File: config.mk
export PLATFORM = asap7
export DESIGN_NAME = icache_upstream_txdat_buffer
export DESIGN_NICKNAME = d
export VERILOG_FILES = /design/src/rtl/icache_upstream_txdat_buffer.sv
export SDC_FILE = /design/constraint.sdc
export NUM_CORES = 1
export LEC_CHECK = 0
export BUFFER_PORTS_ARGS = -buffer_cell BUFx2_ASAP7_75t_R
export CORE_UTILIZATION = 49
export CORNER = WC
export CTS_BUF_LIST = BUFx16f_ASAP7_75t_R
export DETAILED_ROUTE_END_ITERATION = 10
export GPL_TIMING_DRIVEN = 1
export MAX_ROUTING_LAYER = M5
export PLACE_DENSITY = 0.68
export SETUP_SLACK_MARGIN = 40.0
export SYNTH_ARGS = -nofsm -noshare
export SYNTH_HDL_FRONTEND = slang
export SYNTH_SLANG_ARGS = --single-unit
File: constraint.sdc
# times in ps, capacitances in fF
create_clock -name clk -period 456 [get_ports clk]
set_clock_uncertainty 5 [all_clocks]
set_input_delay 45.6 -clock clk [delete_from_list [all_inputs] [get_ports clk]]
set_output_delay 45.6 -clock clk [all_outputs]
set_load 5 [all_outputs]
File: src/rtl/icache_upstream_txdat_buffer.sv
// Cacheline response buffer: queues 512-bit lines from the data array and
// returns each one to the fetch unit as two 256-bit beats.
module icache_upstream_txdat_buffer #(
  parameter int DEPTH                      = 4,
  parameter int AFULL_MARGIN               = 2,
  parameter int ICACHE_UPSTREAM_DATA_WIDTH = 512,
  parameter int ICACHE_REQ_TXNID_WIDTH     = 8
) (
  input  logic                                    clk,
  input  logic                                    rst,
  input  logic                                    upstream_txdat_vld,
  input  logic [ICACHE_UPSTREAM_DATA_WIDTH-1:0]   upstream_txdat_data,
  input  logic [ICACHE_REQ_TXNID_WIDTH-1:0]       upstream_txdat_txnid,
  output logic                                    txdat_afull,
  output logic                                    core_rsp_vld,
  input  logic                                    core_rsp_rdy,
  output logic [ICACHE_UPSTREAM_DATA_WIDTH/2-1:0] core_rsp_data,
  output logic [ICACHE_REQ_TXNID_WIDTH-1:0]       core_rsp_txnid,
  output logic                                    core_rsp_last,
  output logic                                    overflow_err,
  output logic [$clog2(DEPTH):0]                  occupancy
);

  localparam int AW     = $clog2(DEPTH);
  localparam int CW     = AW + 1;
  localparam int BEAT_W = ICACHE_UPSTREAM_DATA_WIDTH / 2;

  typedef enum logic [1:0] {IDLE, BEAT0, BEAT1} state_t;

  state_t                                  state, state_next;
  logic [ICACHE_UPSTREAM_DATA_WIDTH-1:0]   data_mem  [DEPTH];
  logic [ICACHE_REQ_TXNID_WIDTH-1:0]       txnid_mem [DEPTH];
  logic [AW-1:0]                           wr_ptr, rd_ptr;
  logic [CW-1:0]                           count, count_next;
  logic [CW-1:0]                           free_next;
  logic                                    push, pop, full;

  assign full = (count == CW'(DEPTH));
  assign pop  = (state == BEAT1) && core_rsp_rdy;
  // A full buffer still accepts a line when the final beat leaves in the same cycle.
  assign push = upstream_txdat_vld && (!full || pop);

  always_comb begin
    count_next = count;
    if (push && !pop)
      count_next = count + CW'(1);
    else if (pop && !push)
      count_next = count - CW'(1);
  end

  assign free_next = CW'(DEPTH) - count_next;
  assign occupancy = count;

  always_ff @(posedge clk) begin
    if (rst) begin
      wr_ptr       <= '0;
      rd_ptr       <= '0;
      count        <= '0;
      overflow_err <= 1'b0;
      txdat_afull  <= 1'b0;
    end else begin
      if (push)
        wr_ptr <= wr_ptr + AW'(1);
      if (pop)
        rd_ptr <= rd_ptr + AW'(1);
      count       <= count_next;
      txdat_afull <= (free_next <= CW'(AFULL_MARGIN));
      if (upstream_txdat_vld && full && !pop)
        overflow_err <= 1'b1;
    end
  end

  // Line storage is not reset; count and pointers alone define what is valid.
  always_ff @(posedge clk) begin
    if (push) begin
      data_mem[wr_ptr]  <= upstream_txdat_data;
      txnid_mem[wr_ptr] <= upstream_txdat_txnid;
    end
  end

  always_ff @(posedge clk) begin
    if (rst)
      state <= IDLE;
    else
      state <= state_next;
  end

  always_comb begin
    state_next     = state;
    core_rsp_vld   = 1'b0;
    core_rsp_data  = '0;
    core_rsp_txnid = '0;
    core_rsp_last  = 1'b0;
    case (state)
      IDLE: begin
        if (count != '0)
          state_next = BEAT0;
      end
      BEAT0: begin
        core_rsp_vld   = 1'b1;
        core_rsp_data  = data_mem[rd_ptr][BEAT_W-1:0];
        core_rsp_txnid = txnid_mem[rd_ptr];
        if (core_rsp_rdy)
          state_next = BEAT1;
      end
      BEAT1: begin
        core_rsp_vld   = 1'b1;
        core_rsp_data  = data_mem[rd_ptr][ICACHE_UPSTREAM_DATA_WIDTH-1:BEAT_W];
        core_rsp_txnid = txnid_mem[rd_ptr];
        core_rsp_last  = 1'b1;
        if (core_rsp_rdy)
          state_next = (count_next != '0) ? BEAT0 : IDLE;
      end
      default: state_next = IDLE;
    endcase
  end

endmodule

==> results by group, run 1 <==
Status
  – Outcome: finished, violations left
  – Failing checks: setup timing

Cells and area
  – Final nets: roughly 15000
  – Core Util, Final: 58.04%
  – Share of cells above drive strength 1: 44.39%
  – Fin cells: roughly 15000
  – # diodes: 0
  – Area growth, synth to finish: 17.59%

Worst setup path
  – Crit path kind: reg2out
  – Worst Path Max Fanout: 32
  – Startpoint types: flip-flop
  – Req. time, crit path: 405 ps
  – Worst r2r dst: data_mem[0][213]
  – R2r setup slk: -37 ps
  – FF-to-FF path depth: 7
  – Worst R2R Start: state[1]
  – Critical path capture point type: output pin
  – Worst EP arrival: 652 ps

GRT
  – First-pass GRT wire length: 59.33 mm
  – Grt total ovfl: 0
  – Gr busiest metal: M2
  – Largest net degree at the start of global routing: between 50 and 60
  – M2 GRT Util: 32.02%
  – M3 Use GR: 29.87%
  – GR Util M4: 2.592%
  – Vias in the first global route: 107476
  – Overall routing resource usage: 18.00%

Min path
  – Worst hold start: upstream_txdat_data[334]
  – Worst min path class: in2reg
  – Hold Path Stages: 6
  – Hold Path Sink: data_mem[3][334]

Pwr
  – Max VDD drop: about 4700 uV
  – P_leak: between 20000 and 25000 nW
  – Cell Pwr Density: 9189 nW/um2

STA
  – Hold WS: 21.49 ps
  – Fin crit share: 154.1%
  – Count of final hold-check violations: 0
  – RSZ-0062 raised after global routing: yes
  – Worst-Margin Slew: 292.7 ps
  – Final setup violation count: 1691
  – Min Tclk post-route: 702.9 ps
  – Setup TNS: -74006 ps
  – Fin worst setup slack: -246.9 ps
  – Max-slew headroom: 8.536%
  – Fmax achieved: 1.423 GHz
  – Final Slew Violations: 0

Clock tree
  – Clk slew on worst S/H paths: about 26 ps
  – Maximum clock path buffer count: 4
  – Clock root cell: BUFx16f
  – TritonCTS clock tree: done
  – Clock Sinks: 2093
  – Worst skew pair latency: 162 ps
  – Total CTS buffers: 120
  – H-tree depth: 3

Routing
  – Drc violations: 0
  – Vias/cell: ~7.9
  – DRT Pass-1 Iters: 6
  – Via count: about 120k
  – Routed Antenna Nets: 0
  – Post-Route WL: between 30 and 40 mm
  – Wire length per cell: 2.634 um
  – 1st-iter DRT viols: 2667

Flow run
  – Total of max-cap violations: 0

Synth
  – Adder-cell share of the synthesized area: 0%
  – Synth top area share: 40.56%
  – Syn Inst Count: 11329
  – Mapped Avg Cell Area: around 0.13 um2
  – #FFs+latches synth: 2093
  – Largest area contributor in the netlist: DFFHQNx1
  – Post-synthesis simple-gate area fraction: under 10%
  – XOR/XNOR share of the synthesized area: 0.03197%
  – Post-synth ARST share: 0%
  – Synth top cells by count: DFFHQNx1, AOI21x1, AO21x1
  – Post-synthesis compound-gate area fraction: 41.83%
  – Post-Syn Nets: 11853
  – Post-Syn Area: around 1500 um2
  – Register area share after synthesis: 40.56%
  – Yosys warning count: 1
  – Synth cell types: 34
  – Most frequent cell after synthesis: DFFHQNx1
  – Largest family of logic cells by synthesized area: compound AO/OA/AOI/OAI gates
  – Synth Flop Type: DFFHQNx1
  – Largest cells by area after synthesis: DFFHQNx1, AOI21x1, AO21x1

Die
  – Row cnt: 204
  – CORE AREA: 3049 um2
  – Starting Density: between 40% and 50%
  – Top-Level Pins: 795
  – Die X: 57.42 um
  – Die Y: 57.42 um
  – Full die area: approximately 3300 um2

Place
  – Pre-CTS setup slack: -78.44 ps
  – Placed insts: 12365
  – DP HPWL: 26.50 mm
  – I/O Buffers: ~800
  – Gpl congestion: roughly 0.64
==> stage by stage <==
stage	power (W)	instance area, um2
after CTS	0.01621	1763
after global routing	0.01675	1770
final	0.01626	1770
after floorplan	0.01216	1518
after global placement	0.01281	1540
after detailed placement	0.01292	1540
==> power by group <==
part / leakage (nW) / internal [W] / total (W) / switching (W)
Sequential: 6480 / 0.00682 / 0.00799 / 0.00116
Clock: 992 / 0.00158 / 0.00312 / 0.00154
Combinational: 14900 / 0.00288 / 0.00516 / 0.00226
Total: 22300 / 0.0113 / 0.0163 / 0.00497
==> critical path, cell delays in order (launching register included) <==
cell	delay, ps
DFFHQNx3	114
BUFx6f	40
BUFx16f	31
BUFx3	42
BUFx12f	31
OA211x2	78
OA21x2	38
AO21x1	40
BUFx3	40
==> logic make-up after synthesis <==
logic type	after synthesis
AOI/OAI and AO/OA	6000
buffers and inverters	2156
DFF	2093
and+or+nand+nor	1077
xor gates and xnor gates	3
==> cells in the final DEF, fill, tap and decap left out, drive strengths merged, types with 262 or more instances in the layout <==
cell	n
AOI21	2082
NOR2	262
BUF	3966
AO21	2851
DFFHQN	2093
OA211	786
INV	1140
NAND2	787
OA21	271
==> state kept, by name, summed over array words and instances, names as in the netlist, named ones only <==
| signal | count |
|---|---|
| txnid_mem | 32 |
| overflow_err | 1 |
| data_mem | 2048 |
| wr_ptr | 2 |
| txdat_afull | 1 |
| state | 2 |
| rd_ptr | 2 |
| occupancy | 3 |
==> timing repair <==
action / 4_1_cts / 5_1_grt
hold buffers: 2283 / 0
pin swaps: 40 / 40
cloned: 5 / 3
hold endpoints to repair: 2093 / 0
endpoints found under the setup margin: 2341 / 2345
gates resized for setup: 161 / 169
setup buffers: 8 / 13
==> final cells by class <==
type / instances / area, um2
repair buffers: 3836 / 320.8
fillers: 14312 / 1279
repair inverters: 1 / 0.08748
clock buffers: 130 / 41.70
multi-input cells: 7080 / 726.1
inverters: 1053 / 46.36
clock inverters: 89 / 6.211
flip-flops and latches: 2093 / 610.4
well taps: 614 / 17.90
==> worst max-delay path by stage <==
stage	to	slack, ps	cells after the start	start
floorplan	core_rsp_data[0]	20	7	flip-flop
global placement	core_rsp_data[59]	-80	8	flip-flop
finish	core_rsp_data[13]	-247	8	flip-flop
global route	core_rsp_data[119]	-267	8	flip-flop
CTS	core_rsp_data[212]	-247	7	flip-flop
detailed placement	core_rsp_data[59]	-78	8	flip-flop
==> metal layers <==
layer	vias to the layer above	wire, um
M3	7500	19850
M6	0	0
M4	837	4233
M5	0	1136
M2	64797	14010
M1	44457	-
M7	-	0
No activity file was read; power rests on OpenSTA's default activity.
==> inputs of run 2 (changes only) <==
BUFFER_PORTS_ARGS = not set   (was -buffer_cell BUFx2_ASAP7_75t_R)
DONT_BUFFER_PORTS = 1   (was not set)
PLACE_DENSITY = 0.65   (was 0.68)
==> run 2 against run 1 <==
Net effect: the run still ends with setup timing unresolved; first-iteration DRC count down 9.9%; critical path depth down 2; routed wire length is 1.3% higher; count of clock-buffer cells in the layout fell by 6; fmax grew 5.9%; worst hold slack worse by 13 ps; critical endpoint is now core_rsp_data[85]; highest routed layer unchanged.
==> results by group, run 2 (synthesis results as in run 1) <==
Routing
  – Drc violations: 0 (unchanged)
  – Vias/cell: 7.995 (+1.3%)
  – 1st-iter DRT viols: 2402 (-9.9%)
  – Routed Antenna Nets: 0 (unchanged)
  – Wire length per cell: 2.709 um (+2.8%)
  – DRT Pass-1 Iters: 6 (unchanged)
  – Post-Route WL: 39.74 mm (+1.3%)
  – Via count: 117300 (-0.25%)

Worst setup path
  – Startpoint types: flip-flop
  – Worst Path Max Fanout: 24 (-25%)
  – Req. time, crit path: 405 ps (about the same)
  – Worst EP arrival: 613 ps (-39 ps)
  – Worst R2R Start: state[1]
  – Critical Path End: core_rsp_data[85]
  – R2r setup slk: -44 ps (-7 ps)
  – FF-to-FF path depth: 7 (unchanged)
  – Worst r2r dst: data_mem[1][281]
  – Crit path kind: reg2out
  – Critical path capture point type: output pin

Clock tree
  – Maximum clock path buffer count: 4 (unchanged)
  – TritonCTS clock tree: done
  – Clock Sinks: 2093 (unchanged)
  – Clock root cell: BUFx16f
  – Total CTS buffers: 121 (+0.83%)
  – Clk slew on worst S/H paths: 26 ps (about the same)
  – H-tree depth: 3 (unchanged)
  – Worst skew pair latency: 163 ps (about the same)

GRT
  – Grt total ovfl: 0 (unchanged)
  – Overall routing resource usage: 17.81% (-0.19 points)
  – Vias in the first global route: 103732 (-3.5%)
  – Largest net degree at the start of global routing: 60 (+1.7%)
  – First-pass GRT wire length: 58.31 mm (-1.7%)

Min path
  – Hold Path Stages: 5 (-1)
  – Worst hold start: upstream_txdat_data[111]
  – Worst min path class: in2reg

Cells and area
  – # fillers: 14250 (-0.43%)
  – Share of cells above drive strength 1: 44.45% (+0.063 points)
  – Biggest register: data_mem
  – # diodes: 0 (unchanged)
  – Commonest non-fill, non-tap cell in the layout: BUFx2
  – Area growth, synth to finish: 16.79%
  – Max reg flops: 2048 (unchanged)
  – Final nets: 14485 (-1.5%)
  – Commonest cells after routing, fill and taps aside: BUFx2, DFFHQNx1, AOI21x1, AO21x1, AO21x2

STA
  – Hold WS: 8.307 ps (-13.18 ps)
  – Worst-Margin Slew: 287.7 ps (-4.958 ps)
  – Fin worst setup slack: -207.8 ps (+39.08 ps)
  – Final Slew Violations: 0 (unchanged)
  – Min Tclk post-route: 663.8 ps (-39.08 ps)
  – Fmax achieved: 1.506 GHz (+5.9%)
  – Setup TNS: -77696 ps (-3690 ps)
  – Final setup violation count: 2058 (+22%)
  – Fin crit share: 145.6% (-8.6 points)
  – RSZ-0062 raised after global routing: yes
  – Max-slew headroom: 10.09% (+1.5 points)
  – Count of final hold-check violations: 0 (unchanged)

Pwr
  – Max VDD drop: 4782 uV (+0.92%)
  – Sw Share: 30.91% (+0.35 points)
  – Internal power: 0.01109 W (-1.6%)
  – Clock Power Share: 19.2% (about the same)
  – Cell Pwr Density: 9154 nW/um2 (-0.38%)
  – Logic pwr share: 31.2% (-0.5 points)
  – Switching Power: 0.004972 W (about the same)
  – P_leak: 22060 nW (-1.3%)
  – Seq pwr share: 49.6% (+0.5 points)

Status
  – Outcome: finished, violations left
  – Failing checks: setup timing

Die
  – Starting Density: 49.36% (unchanged)
  – Row cnt: 204 (unchanged)
  – Full die area: 3297 um2 (unchanged)
  – Die Y: 57.42 um (unchanged)
  – Die X: 57.42 um (unchanged)
  – Top-Level Pins: 795 (unchanged)
  – CORE AREA: 3049 um2 (unchanged)

Place
  – I/O Buffers: 0 (-100%)
  – DP HPWL: 25.81 mm (-2.6%)
  – Gpl congestion: 0.6320 (-1.0%)
  – Pre-CTS setup slack: -51.15 ps (+27.28 ps)

Flow run
  – Total of max-cap violations: 0 (unchanged)
-- run 2: worst min-delay path by stage --
stage / to
after detailed placement: overflow_err
final: data_mem[2][111]
after CTS: data_mem[2][236]
after global routing: data_mem[3][434]
after floorplan: occupancy[0]
after global placement: occupancy[0]
-- run 2: through the flow --
| stage | util [%] | area (um2) | total power [W] | instances |
|---|---|---|---|---|
| after detailed placement | 48.55 | 1480 | 0.01265 | 11547 |
| after floorplan | - | 1518 | 0.01216 | 11329 |
| after CTS | 56.22 | 1714 | 0.01598 | 14148 |
| final | 57.65 | 1757 | 0.01609 | 14671 |
| after global routing | 57.65 | 1757 | 0.01656 | 14671 |
| after global placement | 48.55 | 1480 | 0.01255 | 11547 |
-- run 2: routing by layer --
layer | vias to the layer above | wire [um] | track usage [%]
M1 | 44008 | - | -
M2 | 64467 | 14220 | 31.39
M3 | 7993 | 20060 | 29.31
M4 | 832 | 4569 | 3.655
M5 | 0 | 893 | 1.923
M6 | 0 | 0 | -
M7 | - | 0 | -
-- run 2: final cells by class --
class / count / area [um2] / share of cell area (%)
multi-input cells: 7080 / 728.1 / 41.43
inverters: 1053 / 46.29 / 2.634
well taps: 614 / 17.90 / 1.019
flip-flops and latches: 2093 / 610.4 / 34.73
clock inverters: 95 / 7.888 / 0.4488
repair inverters: 1 / 0.1021 / 0.005807
clock buffers: 124 / 39.77 / 2.263
repair buffers: 3611 / 307.0 / 17.47
-- run 2: what timing repair did --
action                      CTS  global route
setup buffers                10             0
pin swaps                    64            45
setup endpoints to repair  2344          2344
gates resized for setup     309           109
hold endpoints to repair   2093           704
hold buffers               2359           507
cloned                       13            16
-- run 2: worst max-delay path: stages, from the launching register on --
cell and delay [ps]:
DFFHQNx3 123, BUFx12f 47, BUFx16f 44, BUFx12f 53, OA211x2 50, OA21x2 37, AO21x2 54
-- run 2: power by group through the flow --
stage,logic [W],clock network (W),registers (W)
2_1_floorplan,0.00415,0,0.00801
3_3_place_gp,0.00446,0,0.00808
3_5_place_dp,0.00453,0,0.00812
4_1_cts,0.00490,0.00310,0.00798
5_1_grt,0.00526,0.00323,0.00808
6_report,0.00501,0.00309,0.00798
